`config.mk`:
```
export PLATFORM = ihp-sg13g2
export DESIGN_NAME = csr_exec_ctrl_flat
export DESIGN_NICKNAME = d
export VERILOG_FILES = /design/src/rtl/csr_pkg.sv /design/src/rtl/csr_exec_ctrl_if.sv /design/src/rtl/csr_alu.sv /design/src/rtl/csr_exec_ctrl.sv /design/src/flat_wrapper.sv
export SDC_FILE = /design/constraint.sdc
export NUM_CORES = 1
export LEC_CHECK = 0
export BUFFER_PORTS_ARGS = -buffer_cell sg13g2_buf_2
export CORE_MARGIN = 20
export CORE_UTILIZATION = 55
export DETAILED_ROUTE_END_ITERATION = 8
export PLACE_DENSITY = 0.87
export SLEW_MARGIN = 20
export SYNTH_ARGS = -nofsm -noshare
export SYNTH_HDL_FRONTEND = slang
export SYNTH_HIERARCHICAL = 1
export SYNTH_SLANG_ARGS = --single-unit
```
`constraint.sdc`:
```
create_clock -name clk -period 2.7 [get_ports clk]
set_input_delay 0.135 -clock clk [delete_from_list [all_inputs] [get_ports clk]]
set_output_delay 0.135 -clock clk [all_outputs]
set_load 0.02 [all_outputs]
```
`src/rtl/csr_pkg.sv`:
```
// Shared definitions for the CSR execution controller: encodings, CSR map,
// FSM state type and instruction classification helpers.
package csr_pkg;

  localparam int XLEN   = 32;
  localparam int ADDR_W = 12;

  localparam logic [6:0] OPC_SYSTEM = 7'h73;

  // funct3 values that never describe a CSR access
  localparam logic [2:0] F3_PRIV = 3'd0;
  localparam logic [2:0] F3_RSVD = 3'd4;

  // Low two funct3 bits select the operation; bit 2 selects the immediate source
  localparam logic [1:0] CSR_OP_RW = 2'b01;
  localparam logic [1:0] CSR_OP_RS = 2'b10;
  localparam logic [1:0] CSR_OP_RC = 2'b11;

  localparam logic [ADDR_W-1:0] CSR_MSTATUS = 12'h300;
  localparam logic [ADDR_W-1:0] CSR_MTVEC   = 12'h305;
  localparam logic [ADDR_W-1:0] CSR_MEPC    = 12'h341;
  localparam logic [ADDR_W-1:0] CSR_MCAUSE  = 12'h342;

  localparam logic [XLEN-1:0] INST_ECALL = 32'h0000_0073;
  localparam logic [XLEN-1:0] INST_MRET  = 32'h3020_0073;

  typedef enum logic [2:0] {
    ST_IDLE  = 3'd0,
    ST_READ  = 3'd1,
    ST_WRITE = 3'd2,
    ST_TRAP  = 3'd3,
    ST_RESP  = 3'd4
  } csr_state_e;

  typedef enum logic [1:0] {
    OP_CSR     = 2'd0,
    OP_ECALL   = 2'd1,
    OP_MRET    = 2'd2,
    OP_ILLEGAL = 2'd3
  } csr_op_e;

  function automatic logic csr_addr_ok(input logic [ADDR_W-1:0] a);
    return (a == CSR_MSTATUS) || (a == CSR_MTVEC) ||
           (a == CSR_MEPC)    || (a == CSR_MCAUSE);
  endfunction

  // ecall/mret are matched on the full word before any field decode
  function automatic csr_op_e classify_inst(input logic [XLEN-1:0] i);
    csr_op_e k;
    if (i == INST_ECALL) begin
      k = OP_ECALL;
    end else if (i == INST_MRET) begin
      k = OP_MRET;
    end else if ((i[6:0] != OPC_SYSTEM) || (i[14:12] == F3_PRIV) ||
                 (i[14:12] == F3_RSVD) || !csr_addr_ok(i[31:20])) begin
      k = OP_ILLEGAL;
    end else begin
      k = OP_CSR;
    end
    return k;
  endfunction

endpackage

```
`src/rtl/csr_exec_ctrl_if.sv`:
```
// Bundle of decode-side, CSR-file-side and writeback-side signals of the
// CSR execution controller.
//
// Handshakes: a transfer happens on a rising clk edge where valid and ready
// are both high. Once valid is raised the payload is held stable until that
// edge; ready may be raised or lowered freely and never depends on valid.
interface csr_exec_ctrl_if;
  import csr_pkg::*;

  logic                  in_valid;
  logic                  in_ready;
  logic [XLEN-1:0]       inst;
  logic [XLEN-1:0]       pc;
  logic [XLEN-1:0]       rs1_data;

  logic [ADDR_W-1:0]     csr_addr;
  logic [XLEN-1:0]       csr_wdata;
  logic                  csr_wen;
  logic [XLEN-1:0]       csr_rdata;
  logic                  csr_ecall;
  logic [XLEN-1:0]       csr_pc;
  logic [XLEN-1:0]       csr_mtvec;
  logic [XLEN-1:0]       csr_mepc;

  logic                  out_valid;
  logic                  out_ready;
  logic [4:0]            rd_addr;
  logic [XLEN-1:0]       rd_wdata;
  logic                  rd_wen;
  logic                  redirect_valid;
  logic [XLEN-1:0]       redirect_pc;
  logic                  illegal;

  csr_state_e            dbg_state;

  // Core / CSR-file environment side
  modport master (
    output in_valid, inst, pc, rs1_data, csr_rdata, csr_mtvec, csr_mepc, out_ready,
    input  in_ready, csr_addr, csr_wdata, csr_wen, csr_ecall, csr_pc, out_valid,
           rd_addr, rd_wdata, rd_wen, redirect_valid, redirect_pc, illegal, dbg_state
  );

  // Controller side
  modport slave (
    input  in_valid, inst, pc, rs1_data, csr_rdata, csr_mtvec, csr_mepc, out_ready,
    output in_ready, csr_addr, csr_wdata, csr_wen, csr_ecall, csr_pc, out_valid,
           rd_addr, rd_wdata, rd_wen, redirect_valid, redirect_pc, illegal, dbg_state
  );

endinterface

```
`src/rtl/csr_alu.sv`:
```
// Read-modify-write datapath: combines the old CSR value with the source
// operand according to funct3 and decides whether the write happens at all.
module csr_alu
  import csr_pkg::*;
(
  input  logic [XLEN-1:0] old_val,
  input  logic [XLEN-1:0] rs1_val,
  input  logic [4:0]      uimm,
  input  logic [2:0]      funct3,
  output logic [XLEN-1:0] wdata,
  output logic            we
);

  logic [XLEN-1:0] src;

  // Pick the operand, then apply write / set / clear; set and clear with a zero rs1 field are reads only
  always_comb begin
    src   = funct3[2] ? {{(XLEN-5){1'b0}}, uimm} : rs1_val;
    wdata = '0;
    we    = 1'b0;
    case (funct3[1:0])
      CSR_OP_RW: begin
        wdata = src;
        we    = 1'b1;
      end
      CSR_OP_RS: begin
        wdata = old_val | src;
        we    = (uimm != 5'd0);
      end
      CSR_OP_RC: begin
        wdata = old_val & ~src;
        we    = (uimm != 5'd0);
      end
      default: begin
        wdata = '0;
        we    = 1'b0;
      end
    endcase
  end

endmodule

```
`src/rtl/csr_exec_ctrl.sv`:
```
// CSR execution controller: accepts one SYSTEM instruction, sequences the
// CSR read / read-modify-write or the ecall strobe, and returns the rd
// writeback and PC redirect to the core.
module csr_exec_ctrl
  import csr_pkg::*;
(
  input logic            clk,
  input logic            rst,
  csr_exec_ctrl_if.slave bus
);

  csr_state_e        state_q, state_d;
  csr_op_e           kind_q, kind_d;
  csr_op_e           in_kind;
  logic [XLEN-1:7]   inst_q, inst_d;
  logic [XLEN-1:0]   pc_q, pc_d;
  logic [XLEN-1:0]   rs1_q, rs1_d;
  logic [XLEN-1:0]   old_q, old_d;
  logic [XLEN-1:0]   redir_q, redir_d;

  logic [XLEN-1:0]   alu_wdata;
  logic              alu_we;
  logic              in_resp;
  logic              csr_phase;

  csr_alu u_alu (
    .old_val (old_q),
    .rs1_val (rs1_q),
    .uimm    (inst_q[19:15]),
    .funct3  (inst_q[14:12]),
    .wdata   (alu_wdata),
    .we      (alu_we)
  );

  // Next state, operand latching at accept, old value capture and redirect target sampling
  always_comb begin
    state_d = state_q;
    kind_d  = kind_q;
    inst_d  = inst_q;
    pc_d    = pc_q;
    rs1_d   = rs1_q;
    old_d   = old_q;
    redir_d = redir_q;
    in_kind = classify_inst(bus.inst);
    case (state_q)
      ST_IDLE: begin
        if (bus.in_valid) begin
          kind_d  = in_kind;
          inst_d  = bus.inst[XLEN-1:7];
          pc_d    = bus.pc;
          rs1_d   = bus.rs1_data;
          old_d   = '0;
          redir_d = (in_kind == OP_MRET) ? bus.csr_mepc : '0;
          case (in_kind)
            OP_CSR:   state_d = ST_READ;
            OP_ECALL: state_d = ST_TRAP;
            default:  state_d = ST_RESP;
          endcase
        end
      end
      ST_READ: begin
        old_d   = bus.csr_rdata;
        state_d = ST_WRITE;
      end
      ST_WRITE: begin
        state_d = ST_RESP;
      end
      ST_TRAP: begin
        redir_d = bus.csr_mtvec;
        state_d = ST_RESP;
      end
      ST_RESP: begin
        if (bus.out_ready) begin
          state_d = ST_IDLE;
        end
      end
      default: begin
        state_d = ST_IDLE;
      end
    endcase
  end

  // State and latched operands; reset abandons any op in flight
  always_ff @(posedge clk) begin
    if (rst) begin
      state_q <= ST_IDLE;
      kind_q  <= OP_CSR;
      inst_q  <= '0;
      pc_q    <= '0;
      rs1_q   <= '0;
      old_q   <= '0;
      redir_q <= '0;
    end else begin
      state_q <= state_d;
      kind_q  <= kind_d;
      inst_q  <= inst_d;
      pc_q    <= pc_d;
      rs1_q   <= rs1_d;
      old_q   <= old_d;
      redir_q <= redir_d;
    end
  end

  assign in_resp   = (state_q == ST_RESP);
  assign csr_phase = (state_q == ST_READ) || (state_q == ST_WRITE);

  assign bus.in_ready  = (state_q == ST_IDLE);
  assign bus.csr_addr  = csr_phase ? inst_q[31:20] : '0;
  assign bus.csr_wdata = (state_q == ST_WRITE) ? alu_wdata : '0;
  // Strobes are masked by rst so a reset landing on WRITE/TRAP has no side effect
  assign bus.csr_wen   = (state_q == ST_WRITE) && alu_we && !rst;
  assign bus.csr_ecall = (state_q == ST_TRAP) && !rst;
  assign bus.csr_pc    = (state_q == ST_TRAP) ? pc_q : '0;

  // Result fields come straight from flops that do not move while in RESP
  assign bus.out_valid      = in_resp;
  assign bus.rd_addr        = (in_resp && (kind_q == OP_CSR)) ? inst_q[11:7] : '0;
  assign bus.rd_wdata       = in_resp ? old_q : '0;
  assign bus.rd_wen         = in_resp && (kind_q == OP_CSR) && (inst_q[11:7] != 5'd0);
  assign bus.redirect_valid = in_resp && ((kind_q == OP_ECALL) || (kind_q == OP_MRET));
  assign bus.redirect_pc    = in_resp ? redir_q : '0;
  assign bus.illegal        = in_resp && (kind_q == OP_ILLEGAL);

  assign bus.dbg_state = state_q;

endmodule

```
`src/flat_wrapper.sv`:
```
// flat-port wrapper written by rule: the top's interface ports become plain ports
module csr_exec_ctrl_flat import csr_pkg::*;
  (clk, rst, bus_in_valid, bus_inst, bus_pc, bus_rs1_data, bus_csr_rdata, bus_csr_mtvec, bus_csr_mepc, bus_out_ready, bus_in_ready, bus_csr_addr, bus_csr_wdata, bus_csr_wen, bus_csr_ecall, bus_csr_pc, bus_out_valid, bus_rd_addr, bus_rd_wdata, bus_rd_wen, bus_redirect_valid, bus_redirect_pc, bus_illegal, bus_dbg_state);
  csr_exec_ctrl_if bus_i ();
  input logic clk;
  input logic rst;
  input wire logic [$bits(bus_i.in_valid)-1:0] bus_in_valid;
  input wire logic [$bits(bus_i.inst)-1:0] bus_inst;
  input wire logic [$bits(bus_i.pc)-1:0] bus_pc;
  input wire logic [$bits(bus_i.rs1_data)-1:0] bus_rs1_data;
  input wire logic [$bits(bus_i.csr_rdata)-1:0] bus_csr_rdata;
  input wire logic [$bits(bus_i.csr_mtvec)-1:0] bus_csr_mtvec;
  input wire logic [$bits(bus_i.csr_mepc)-1:0] bus_csr_mepc;
  input wire logic [$bits(bus_i.out_ready)-1:0] bus_out_ready;
  output wire logic [$bits(bus_i.in_ready)-1:0] bus_in_ready;
  output wire logic [$bits(bus_i.csr_addr)-1:0] bus_csr_addr;
  output wire logic [$bits(bus_i.csr_wdata)-1:0] bus_csr_wdata;
  output wire logic [$bits(bus_i.csr_wen)-1:0] bus_csr_wen;
  output wire logic [$bits(bus_i.csr_ecall)-1:0] bus_csr_ecall;
  output wire logic [$bits(bus_i.csr_pc)-1:0] bus_csr_pc;
  output wire logic [$bits(bus_i.out_valid)-1:0] bus_out_valid;
  output wire logic [$bits(bus_i.rd_addr)-1:0] bus_rd_addr;
  output wire logic [$bits(bus_i.rd_wdata)-1:0] bus_rd_wdata;
  output wire logic [$bits(bus_i.rd_wen)-1:0] bus_rd_wen;
  output wire logic [$bits(bus_i.redirect_valid)-1:0] bus_redirect_valid;
  output wire logic [$bits(bus_i.redirect_pc)-1:0] bus_redirect_pc;
  output wire logic [$bits(bus_i.illegal)-1:0] bus_illegal;
  output wire logic [$bits(bus_i.dbg_state)-1:0] bus_dbg_state;
  assign bus_i.in_valid = bus_in_valid;
  assign bus_i.inst = bus_inst;
  assign bus_i.pc = bus_pc;
  assign bus_i.rs1_data = bus_rs1_data;
  assign bus_i.csr_rdata = bus_csr_rdata;
  assign bus_i.csr_mtvec = bus_csr_mtvec;
  assign bus_i.csr_mepc = bus_csr_mepc;
  assign bus_i.out_ready = bus_out_ready;
  assign bus_in_ready = bus_i.in_ready;
  assign bus_csr_addr = bus_i.csr_addr;
  assign bus_csr_wdata = bus_i.csr_wdata;
  assign bus_csr_wen = bus_i.csr_wen;
  assign bus_csr_ecall = bus_i.csr_ecall;
  assign bus_csr_pc = bus_i.csr_pc;
  assign bus_out_valid = bus_i.out_valid;
  assign bus_rd_addr = bus_i.rd_addr;
  assign bus_rd_wdata = bus_i.rd_wdata;
  assign bus_rd_wen = bus_i.rd_wen;
  assign bus_redirect_valid = bus_i.redirect_valid;
  assign bus_redirect_pc = bus_i.redirect_pc;
  assign bus_illegal = bus_i.illegal;
  assign bus_dbg_state = bus_i.dbg_state;
  csr_exec_ctrl u_core (.clk(clk), .rst(rst), .bus(bus_i));
endmodule
```
# Yosys cells after proc, flatten, opt, wreduce, memory -nomap -nowiden
# Cells that the tools add are included.
dict set report word_totals {
  input_bits 196
  word_cells 84
  ramBits 0
  latchBits 0
  romBits 0
  memories 0
  out_inout_bits 155
  register_bits 158
}
dict set report op_classes {
  mul 0
  n_eq_ne 22
  order_cmp 0
  n_addsub 0
  bitwise_logic 3
  reduce_logical 31
  shifts 0
  mux 21
  div 0
}
# op n
set ops {}
lappend ops {{two-way mux 32 bit} 8}
lappend ops {{case mux 32 bit (2 select lines)} 2}
lappend ops {{case mux 32 bit (3 select lines)} 1}
lappend ops {{equality test 12 x 10 -> 1 bit (second input constant)} 4}
lappend ops {{AND 32 bit} 1}
lappend ops {{equality test 32 x 30 -> 1 bit (second input constant)} 1}
lappend ops {{equality test 32 x 7 -> 1 bit (second input constant)} 1}
lappend ops {{inverter 32 bit} 1}
lappend ops {{OR 32 bit} 1}
lappend ops {{two-way mux 12 bit} 1}
lappend ops {{case mux 3 bit (4 select lines)} 1}
lappend ops {{equality test 2 bit (second input constant)} 5}
lappend ops {{nonzero test 5 bit} 2}
lappend ops {{logical OR 1 bit} 8}
lappend ops {{AND reduction 2 bit} 4}
lappend ops {{logical AND 1 bit} 7}
lappend ops {{inequality test 7 bit (second input constant)} 1}
lappend ops {{equality test 2 x 1 -> 1 bit (second input constant)} 3}
lappend ops {{equality test 3 x 2 -> 1 bit (second input constant)} 2}
lappend ops {{equality test 3 bit (second input constant)} 2}
lappend ops {{zero test 3 bit} 2}
lappend ops {{two-way mux 2 bit} 3}
lappend ops {{two-way mux 3 bit} 2}
lappend ops {{case mux 3 bit (2 select lines)} 1}
lappend ops {{8 further kinds} 13}

# Logic depth before layout (Yosys ltp)
# Gate-level depths: netlist of run 1.
dict set report depth {
  depth_word 13
  mapped_depth 8
  depth_no_buf 5
}

# By module
# The synthesis of run 1 kept the hierarchy.
# mod n_inst area_each_um2 seq_area_each_um2 cells_per_inst
set by_module_without_submodules {}
lappend by_module_without_submodules {csr_exec_ctrl 1 14536.4 7740.2 908}
lappend by_module_without_submodules {csr_alu 1 1995.8 0.0 147}

# Worst setup path after synthesis of run 1
# Ideal clock, no wire load.
dict set report synth_path {
  kind {reg-to-reg}
  start {register u_core.state_q[0], in the netlist u_core/bus.dbg_state[0]}
  end {register u_core.rs1_q[19]}
  slack_ns 1.333
  path_buffers 4
  stages_incl_launch_ff 9
  arrival_ns 1.241
  period_less_slack_ns 1.367
  required_time_ns 2.574
  setup_time_ns 0.126
  path_cell_list {dfrbpq_1 > buf_2 > nor3_1 > and2_1 > buf_4 > buf_4 > buf_2 > nand2_1 > a21oi_1}
}
dict set report synth_between {
  elab_chain_len 2
}
# element line_no
set synth_lines {}
lappend synth_lines {{start, declared} csr_exec_ctrl.sv:12} ;# csr_state_e state_q, state_d;
lappend synth_lines {{start signal, assigned} csr_exec_ctrl.sv:94} ;# state_q <= state_d;
lappend synth_lines {{zero test 3 bit} -}
lappend synth_lines {{named net bus_in_ready} flat_wrapper.sv:15} ;# output wire logic [$bits(bus_i.in_ready)-1:0] bus_in_ready;
lappend synth_lines {{AND reduction 2 bit (no source line)} -}
lappend synth_lines {{end signal, assigned} csr_exec_ctrl.sv:98} ;# rs1_q <= rs1_d;
lappend synth_lines {{end, declared} csr_exec_ctrl.sv:17} ;# logic [XLEN-1:0] rs1_q, rs1_d;
# The timed path passes the listed nets, and every way through them passes these cells.
# A chain may end at the register's enable or synchronous reset.

# Worst setup path in the final report of run 1
dict set report layout_path {
  start {register u_core.state_q[0], in the netlist u_core/bus.dbg_state[0]}
  end {register u_core.redir_q[16]}
}
dict set report layout_between {
  elab_chain_len 3
  word_cells_on_any_way 6
  classes_between {2 x eq/ne; 1 x mux; 3 x reduce/logical}
}
# element line_no
set layout_lines {}
lappend layout_lines {{equality test 3 x 2 -> 1 bit / zero test 3 bit (equally long branches)} csr_exec_ctrl.sv:45} ;# case (state_q)
lappend layout_lines {{nonzero test 2 bit (no source line) / inequality test 2 bit (equally long branches)} -}
lappend layout_lines {{AND reduction 2 bit (no source line)} -}
lappend layout_lines {{end signal, assigned} csr_exec_ctrl.sv:100} ;# redir_q <= redir_d;
lappend layout_lines {{end, declared} csr_exec_ctrl.sv:19} ;# logic [XLEN-1:0] redir_q, redir_d;
# Parallel ways exist; a longest one is shown, timed or not.

==> results of run 1 <==
==> worst max-delay path, delay by kind of cell (launching register included) <==
kind                   cells  cell delay [ps]
buffers and inverters      5             1150
AND/OR/NAND/NOR            2              550
AO/OA/AOI/OAI              2              230
flip-flops                 1              180
==> area by class of cell <==
type / instances / share of cell area
tie: 158 / 0.0458
clock buffer: 49 / 0.0600
multi-input combinational: 801 / 0.303
clock inverter: 2 / 0.000434
inverter: 2 / 0.000507
timing repair buffer: 656 / 0.281
sequential: 158 / 0.309
==> where the power goes <==
group          total, mW  switching [mW]  internal, mW
sequential          3.31          0.0368          3.27
clock               2.59           0.834          1.76
combinational      0.619           0.315         0.303
==> sequential cells by signal (all words and copies together), names as in the netlist <==
name / count
u_core/old_q: 32
u_core/pc_q: 32
u_core/redir_q: 32
u_core/rs1_q: 32
u_core/inst_q: 25
u_core/bus.dbg_state: 3
u_core/kind_q: 2
==> cells in the mapped netlist (all sizes together) <==
| master | count |
|---|---|
| a21o | 29 |
| a21oi | 123 |
| a22oi | 64 |
| and2 | 151 |
| and3 | 1 |
| buf | 93 |
| dfrbpq | 158 |
| inv | 2 |
| mux2 | 32 |
| nand2 | 188 |
| nand2b | 30 |
| nand3 | 34 |
| nand3b | 2 |
| nand4 | 3 |
| nor2 | 68 |
| nor2b | 41 |
| nor3 | 6 |
| nor4 | 8 |
| o21ai | 16 |
| or2 | 2 |
| or4 | 1 |
| tiehi | 1 |
| xnor2 | 1 |
| xor2 | 1 |
==> routing by layer <==
metal   global-route usage  routed length (µm)  vias to the layer above
Metal1                   -                   -                     5038
Metal2               0.451               29100                     5343
Metal3               0.213               21700                      858
Metal4              0.0219                6540                        7
Metal5                   0                  27                        -
==> placed cells by master, fill, tap and decap left out, types with 5 or more instances in the layout <==
| cell | netlist | layout |
|---|---|---|
| buf_2 | 12 | 352 |
| and2_1 | 151 | 151 |
| a22oi_1 | 64 | 64 |
| mux2_2 | 5 | 5 |
| nor3_1 | 6 | 6 |
| nand2_1 | 188 | 188 |
| nor2_1 | 49 | 49 |
| buf_16 | 2 | 16 |
| nand3_1 | 34 | 34 |
| dlygate4sd3_1 | 0 | 182 |
| mux2_1 | 27 | 27 |
| nor2_2 | 19 | 19 |
| nor2b_1 | 40 | 40 |
| a21oi_1 | 123 | 123 |
| nand2b_1 | 12 | 12 |
| nor4_2 | 5 | 5 |
| o21ai_1 | 16 | 16 |
| nand2b_2 | 18 | 18 |
| buf_1 | 53 | 122 |
| dfrbpq_1 | 158 | 158 |
| buf_8 | 24 | 33 |
| tiehi | 1 | 158 |
| a21o_1 | 29 | 29 |
==> logic make-up (layout without fill, tap and decap cells) <==
kind of cell	Yosys count	in the layout	share of synthesized area
AND/OR/NAND/NOR	535	535	0.281
XOR/XNOR	2	2	0.00176
AO/OA/AOI/OAI	232	232	0.141
buffers and inverters	95	709	0.0721
flip-flops	158	158	0.468
other	1	158	0.000439
multiplexers	32	32	0.0357
==> timing repair <==
item                      in CTS  in global routing
setup buffers                  0                  0
hold buffers                 182                  0
resized for setup              0                  0
hold endpoints to repair     153                  0
==> worst paths after layout <==
path | start | endpoint | slack, ps | cells past startpoint
worst max register to register | u_core/bus.dbg_state[0] | u_core/redir_q[16] | 480 | 9
worst min register to register | u_core/rs1_q[1] | u_core/rs1_q[1] | 300 | 2
worst max-delay path | u_core/bus.dbg_state[0] | u_core/redir_q[16] | 480 | 9
worst min-delay path | bus_csr_mtvec[6] | u_core/redir_q[6] | 20 | 3
==> impl_metrics.json, run 1 <==
{
  "dieArea_um2": 45500,
  "cp_cell_sequence": "buf_1, nor3_1, nand2_1, buf_1, buf_1, buf_1, a22oi_1, a21oi_1, dlygate4sd3_1",
  "numPortBuffers": 350,
  "pwr_density_cell_nw_per_um2": 260,
  "first_pass_iters": 5,
  "yosysWarningCount": 5,
  "maxSlewViolCount": 0,
  "cp_slowest_cell": "dlygate4sd3_1",
  "cpMostUsedCell": "buf_1",
  "syn_inst": 1055,
  "tapCellCount": 0,
  "fin_hold_ws_ps": 17.4,
  "criticalPathCategory": "flop to flop",
  "yosys.area.top_type": "dfrbpq_1",
  "clock-sinks": 158,
  "final_cell_count_no_fill": 1826,
  "post-route-period-util": 0.822,
  "drc_errors": 0,
  "cts_made_buffers": 49,
  "drive_above_1_share": 0.246,
  "synth.distinct_cells": 34,
  "skew_ps": 5.50,
  "postLayoutCellArea_um2": 25100,
  "worstSetupStartpointType": "flop",
  "hold_path_class": "input pin to flop",
  "grt_pass1_wl_mm": 83.7,
  "antenna_cells": 0,
  "placed_cells": 1593,
  "drt_wl_total_mm": 57.4,
  "end_kind": "flop",
  "preCtsSetupSlack_ps": 940,
  "viasPerCell": 6.16,
  "synth_area_leaders": "dfrbpq_1, and2_1, nand2_1",
  "cts_tree": "built",
  "core_region_area_um2": 29400,
  "leakagePower_nw": 513,
  "wl_per_cell_um": 31.5,
  "fin_util": 0.853,
  "dpl_cell_area_um2": 20600,
  "clk_latency_ps": 370,
  "drv_fanout": 1,
  "synth_top_area_frac": 0.468,
  "hpwlAfterDp_mm": 36.4,
  "io_pins": 351,
  "syn_avg_cell_area_um2": 15.7,
  "die_x_um": 213,
  "fin_ws_ps": 480,
  "fmax_ghz": 0.450,
  "nets": 2022,
  "drt.antenna.violating_nets": 0,
  "drv_cap": 0,
  "seq_area_um2": 7740,
  "grt_use_total": 0.164,
  "num_vias": 11246,
  "setup_viol": 0,
  "fillers": 975,
  "ys_seq_elements": 158,
  "cp_data_required_time_ps": 2950,
  "worstPathArrival_ps": 2470,
  "slew_headroom": 0.784,
  "rows": 45,
  "max_stage_delay_ps": 410,
  "final.setup.tns_ps": 0,
  "die_h_um": 213,
  "finalCriticalPeriod_ps": 2220,
  "finalHoldViolCount": 0,
  "antenna_found_initial": 0,
  "clk_pin_slew_ps": 30,
  "status": "finished, violations left",
  "floorplan.initialDensity": 0.563,
  "cts-root-buf": "buf_8",
  "cp_max_fo": 8,
  "violations": "fanout limit",
  "grt_max_degree": 17,
  "multi_input_area_um2": 7600,
  "peakVddDrop_uv": 3550,
  "htree_levels": 5,
  "drt_iter0_drc": 1093,
  "seq_area_frac_synth": 0.468,
  "gp_congestion": 0.611,
  "synth_area_um2": 16500,
  "cts_max_path_buffers": 3,
  "area_delta_synth_final_pct": 51.6,
  "p_total_mw": 6.52,
  "rsz0062_at_grt": "false",
  "first_global_vias": 10774,
  "grt-ovfl-total": 0,
  "worstMarginPinSlew_ps": 543
}
Note: power is estimated with default switching activity, not from simulation.
==> inputs of run 2 (changes only) <==
Settings changed: CORE_UTILIZATION 55 to 52, PLACE_DENSITY 0.87 to 0.83.
Clock period 2.7 ns to 2.3 ns, I/O delays scaled along.
==> run 2 against run 1 <==
Effect of this change:
- design area grew 0.80%
- sequential power grew 17%
- worst setup slack lost 220 ps
- via count shrank 4.9%
- the run still ends with fanout limit unresolved
- clock skew is essentially flat
- largest cell class unchanged
- critical path type unchanged
==> impl_metrics.json, run 2 (synthesized netlist as in run 1, its figures left out) <==
{
  "drv_cap": 0,
  "worstSetupStartpointType": "flop",
  "rows": 46,
  "violations": "fanout limit",
  "die_x_um": 218,
  "metal2_length_mm": 28.5,
  "p_total_mw": 7.64,
  "placed_cells": 1602,
  "final_cell_count_no_fill": 1842,
  "drt_iter0_drc": 770,
  "final.setup.tns_ps": 0,
  "dieArea_um2": 47700,
  "dr_wl_metal4_mm": 5.12,
  "viasPerCell": 5.81,
  "hpwlAfterDp_mm": 36.5,
  "cts_made_buffers": 49,
  "dpl_cell_area_um2": 20700,
  "layout_commonest_cell": "buf_2",
  "hold_path_class": "input pin to flop",
  "area_delta_synth_final_pct": 52.8,
  "io_pins": 351,
  "leakagePower_nw": 596,
  "grt_use_total": 0.149,
  "floorplan.initialDensity": 0.534,
  "slew_headroom": 0.798,
  "cpMostUsedCell": "buf_1",
  "pwr_density_cell_nw_per_um2": 302,
  "peakVddDrop_uv": 6790,
  "rsz0062_at_grt": "false",
  "first_pass_iters": 5,
  "tapCellCount": 0,
  "cp_slowest_cell": "dlygate4sd3_1",
  "die_h_um": 218,
  "fmax_ghz": 0.490,
  "multi_input_area_um2": 7600,
  "nets": 2038,
  "wl_metal3_mm": 21.3,
  "drive_above_1_share": 0.247,
  "drc_errors": 0,
  "cp_cell_sequence": "buf_1, nor3_1, and2_1, buf_1, buf_1, buf_1, nand3_1, a21oi_1, dlygate4sd3_1",
  "seq_area_um2": 7740,
  "first_global_vias": 10613,
  "layout_common_cells": "buf_2, dlygate4sd3_1, nand2_1",
  "status": "finished, violations left",
  "worstMarginPinSlew_ps": 507,
  "grt_pass1_wl_mm": 81.2,
  "cp_max_fo": 8,
  "antenna_found_initial": 0,
  "cts_max_path_buffers": 3,
  "maxSlewViolCount": 0,
  "finalHoldViolCount": 0,
  "finalCriticalPeriod_ps": 2040,
  "skew_ps": 5.30,
  "setup_viol": 0,
  "cts-resized-gates": 0,
  "clk_pin_slew_ps": 30,
  "fin_util": 0.816,
  "htree_levels": 5,
  "drv_fanout": 1,
  "numPortBuffers": 350,
  "end_kind": "flop",
  "wl_per_cell_um": 29.8,
  "clk_latency_ps": 370,
  "cts_tree": "built",
  "worstPathArrival_ps": 2290,
  "max_stage_delay_ps": 390,
  "post-route-period-util": 0.887,
  "grt_max_degree": 17,
  "topRoutingLayerUsed": "Metal5",
  "antenna_cells": 0,
  "fillers": 1123,
  "drt.antenna.violating_nets": 0,
  "cp_data_required_time_ps": 2550,
  "postLayoutCellArea_um2": 25300,
  "clock-sinks": 158,
  "criticalPathCategory": "flop to flop",
  "grt-ovfl-total": 0,
  "drt_wl_total_mm": 55.0,
  "num_vias": 10696,
  "cts-root-buf": "buf_8",
  "gp_congestion": 0.597,
  "core_region_area_um2": 31000
}
==> run 2: cell types whose count changed in the layout (fill, tap and decap cells not counted), sizes merged <==
cell         before  now
dlygate4sd3     182  189
buf             523  532
==> run 2: critical path: cells and delay by family (launching register included) <==
| family | cells | cell delay [ps] |
|---|---|---|
| buffers and inverters | 5 | 1100 |
| and+or+nand+nor | 3 | 540 |
| DFF | 1 | 190 |
| AOI/OAI and AO/OA | 1 | 90 |
==> run 2: where the power goes <==
group / internal (mW) / switching, mW / total (mW)
clock network: 2.06 / 0.979 / 3.04
registers: 3.84 / 0.0426 / 3.88
logic: 0.362 / 0.354 / 0.716
total: 6.26 / 1.38 / 7.64
==> run 2: area by class of cell <==
type,count,share of cell area
sequential,158,0.306
timing repair buffer,672,0.287
multi-input combinational,801,0.301
inverter,2,0.000503
tie,158,0.0454
clock buffer,49,0.0595
clock inverter,2,0.000431
==> run 2: metrics by stage <==
stage               hold slack [ps]  worst slack (ps)
finish                         18.7               260
global route                   15.6               118
CTS                            3.17               344
detailed placement              289               705
global placement                284               726
floorplan                       221               933
==> run 2: final timing paths <==
check                           from                 end  slack (ps)  depth (start not counted)
max          u_core/bus.dbg_state[0]  u_core/redir_q[25]         260                          9
min                 bus_csr_mtvec[2]   u_core/redir_q[2]          20                          3
max reg2reg  u_core/bus.dbg_state[0]  u_core/redir_q[25]         260                          9
min reg2reg          u_core/rs1_q[2]     u_core/rs1_q[2]         300                          2
==> run 2: repair_timing <==
action | in CTS | in global routing
setup buffers | 0 | 0
setup endpoints to repair | 0 | 0
hold endpoints to repair | 153 | 0
hold buffers | 189 | 0
==> run 2: routing by layer <==
metal,GRT usage,vias up
Metal2,0.401,4998
Metal1,-,5074
Metal3,0.201,620
Metal4,0.0204,4
Metal5,0,-
==> inputs of run 3 (changes only) <==
Settings changed: CELL_PAD_IN_SITES_DETAIL_PLACEMENT set to 1, CELL_PAD_IN_SITES_GLOBAL_PLACEMENT set to 1, CORE_UTILIZATION 52 to 40, PLACE_DENSITY 0.83 to not set, PLACE_DENSITY_LB_ADDON set to 0.1.
==> run 3 against run 2 <==
Effect of this change:
- via count is 4.7% lower
- clock power hardly changed
- first-iteration DRC count is 19% lower
- sequential share of layout area hardly changed
- the flow still finishes with violations (fanout limit)
==> impl_metrics.json, run 3 (synthesized netlist as in run 1, its figures left out) <==
{
  "wl_per_cell_um": 31.4,
  "pwr_density_cell_nw_per_um2": 303,
  "grt-ovfl-total": 0,
  "drv_fanout": 1,
  "tapCellCount": 0,
  "skew_ps": 9.75,
  "maxSlewViolCount": 0,
  "cp_max_fo": 8,
  "worstSetupStartpointType": "input pin",
  "drv_cap": 0,
  "final.setup.tns_ps": 0,
  "cp_data_required_time_ps": 2550,
  "slew_headroom": 0.798,
  "drt_iter0_drc": 626,
  "intPower_mw": 6.27,
  "drt.antenna.violating_nets": 0,
  "power_frac_comb": 0.095,
  "peakVddDrop_uv": 5300,
  "io_pins": 351,
  "grt_use_total": 0.126,
  "drc_errors": 0,
  "cts-root-buf": "buf_8",
  "criticalPathCategory": "input pin to flop",
  "cts_max_path_buffers": 3,
  "finalHoldViolCount": 0,
  "first_pass_iters": 4,
  "hold_path_class": "input pin to flop",
  "fin_ws_ps": 145,
  "area_delta_synth_final_pct": 52.7,
  "cts_made_buffers": 49,
  "dieArea_um2": 59200,
  "num_vias": 10189,
  "antenna_cells": 0,
  "fin_util": 0.621,
  "worstMarginPinSlew_ps": 506,
  "htree_levels": 5,
  "status": "finished, violations left",
  "layout_common_cells": "buf_2, dlygate4sd3_1, nand2_1",
  "setup_viol": 0,
  "finalCriticalPeriod_ps": 2150,
  "post-route-period-util": 0.937,
  "grt_pass1_wl_mm": 84.3,
  "seq_area_um2": 7740,
  "grt_use_metal4": 0.00216,
  "preCtsSetupSlack_ps": 613,
  "die_h_um": 243,
  "hpwlAfterDp_mm": 40.5,
  "die_x_um": 243,
  "end_kind": "flop",
  "cts_tree": "built",
  "p_clk_frac": 0.398,
  "cts_setup_buffers": 0,
  "numPortBuffers": 350,
  "grt_busiest_layer": "Metal2",
  "grt_use_metal3": 0.189,
  "rows": 53,
  "grt_use_metal2": 0.330,
  "drive_above_1_share": 0.248,
  "postLayoutCellArea_um2": 25300,
  "layout_commonest_cell": "buf_2",
  "viasPerCell": 5.53,
  "nets": 2037,
  "core_region_area_um2": 40700,
  "fmax_ghz": 0.464,
  "violations": "fanout limit",
  "first_global_vias": 10891,
  "multi_input_area_um2": 7600,
  "dpl_cell_area_um2": 20700,
  "fin_hold_ws_ps": 50.4,
  "worstPathArrival_ps": 2400,
  "fillers": 2717,
  "floorplan.initialDensity": 0.406,
  "switching_share": 0.181,
  "clock-sinks": 158,
  "clk_pin_slew_ps": 30,
  "drt_wl_total_mm": 57.8,
  "p_switching_mw": 1.38,
  "rsz0062_at_grt": "false",
  "grt_max_degree": 17,
  "clk_latency_ps": 380,
  "seqPwrFrac": 0.507,
  "antenna_found_initial": 0,
  "gp_congestion": 0.587,
  "leakagePower_nw": 971
}
==> run 3: power by group through the flow <==
stage                     Clock [mW]  Sequential (mW)  Combinational (mW)
after floorplan                    0             3.89               0.328
after global placement             0             3.90               0.513
after detailed placement           0             3.91               0.525
after CTS                       3.07             3.88               0.696
after global routing            3.20             3.88               0.785
final                           3.05             3.88               0.725
==> run 3: area by class of cell <==
class / instances / area share
Clock buffer: 49 / 0.0596
Clock inverter: 2 / 0.000431
Inverter: 2 / 0.000503
Multi-Input combinational cell: 801 / 0.301
Sequential cell: 158 / 0.306
Tie cell: 158 / 0.0454
Timing Repair Buffer: 671 / 0.287
==> run 3: worst paths after layout <==
| check | start | endpoint | slack [ps] | cells past startpoint |
|---|---|---|---|---|
| worst min register to register | u_core/pc_q[8] | u_core/pc_q[8] | 290 | 2 |
| worst max register to register | u_core/bus.dbg_state[0] | u_core/redir_q[23] | 340 | 9 |
| worst min-delay path | bus_out_ready | u_core/bus.dbg_state[2] | 50 | 5 |
| worst max-delay path | bus_inst[23] | u_core/redir_q[23] | 150 | 11 |
==> run 3: layer usage <==
| metal | share of wire | routed length (µm) | vias to the layer above |
|---|---|---|---|
| Metal3 | 0.43 | 24600 | 208 |
| Metal1 | - | - | 5065 |
| Metal4 | 0.021 | 1200 | 2 |
| Metal5 | 0.00033 | 19 | - |
| Metal2 | 0.55 | 32000 | 4914 |
==> run 3: what timing repair did <==
| action | CTS | global route |
|---|---|---|
| hold endpoints to repair | 153 | 0 |
| gates resized for setup | 0 | 0 |
| hold buffers | 188 | 0 |
==> run 3: worst max-delay path, cell delays in order <==
cell	delay (ps)
dlygate4sd3_1	370
buf_2	90
nor2b_1	80
nand4_1	270
nor4_2	190
buf_1	220
buf_2	170
buf_1	190
nand3_1	150
a21oi_1	130
dlygate4sd3_1	410
==> run 3: stage by stage <==
| step | power (mW) | std cells |
|---|---|---|
| 3_5_place_dp | 4.43 | 1602 |
| 4_1_cts | 7.64 | 1841 |
| 3_3_place_gp | 4.42 | 1602 |
| 6_report | 7.65 | 1841 |
| 5_1_grt | 7.87 | 1841 |
| 2_1_floorplan | 4.22 | 1212 |
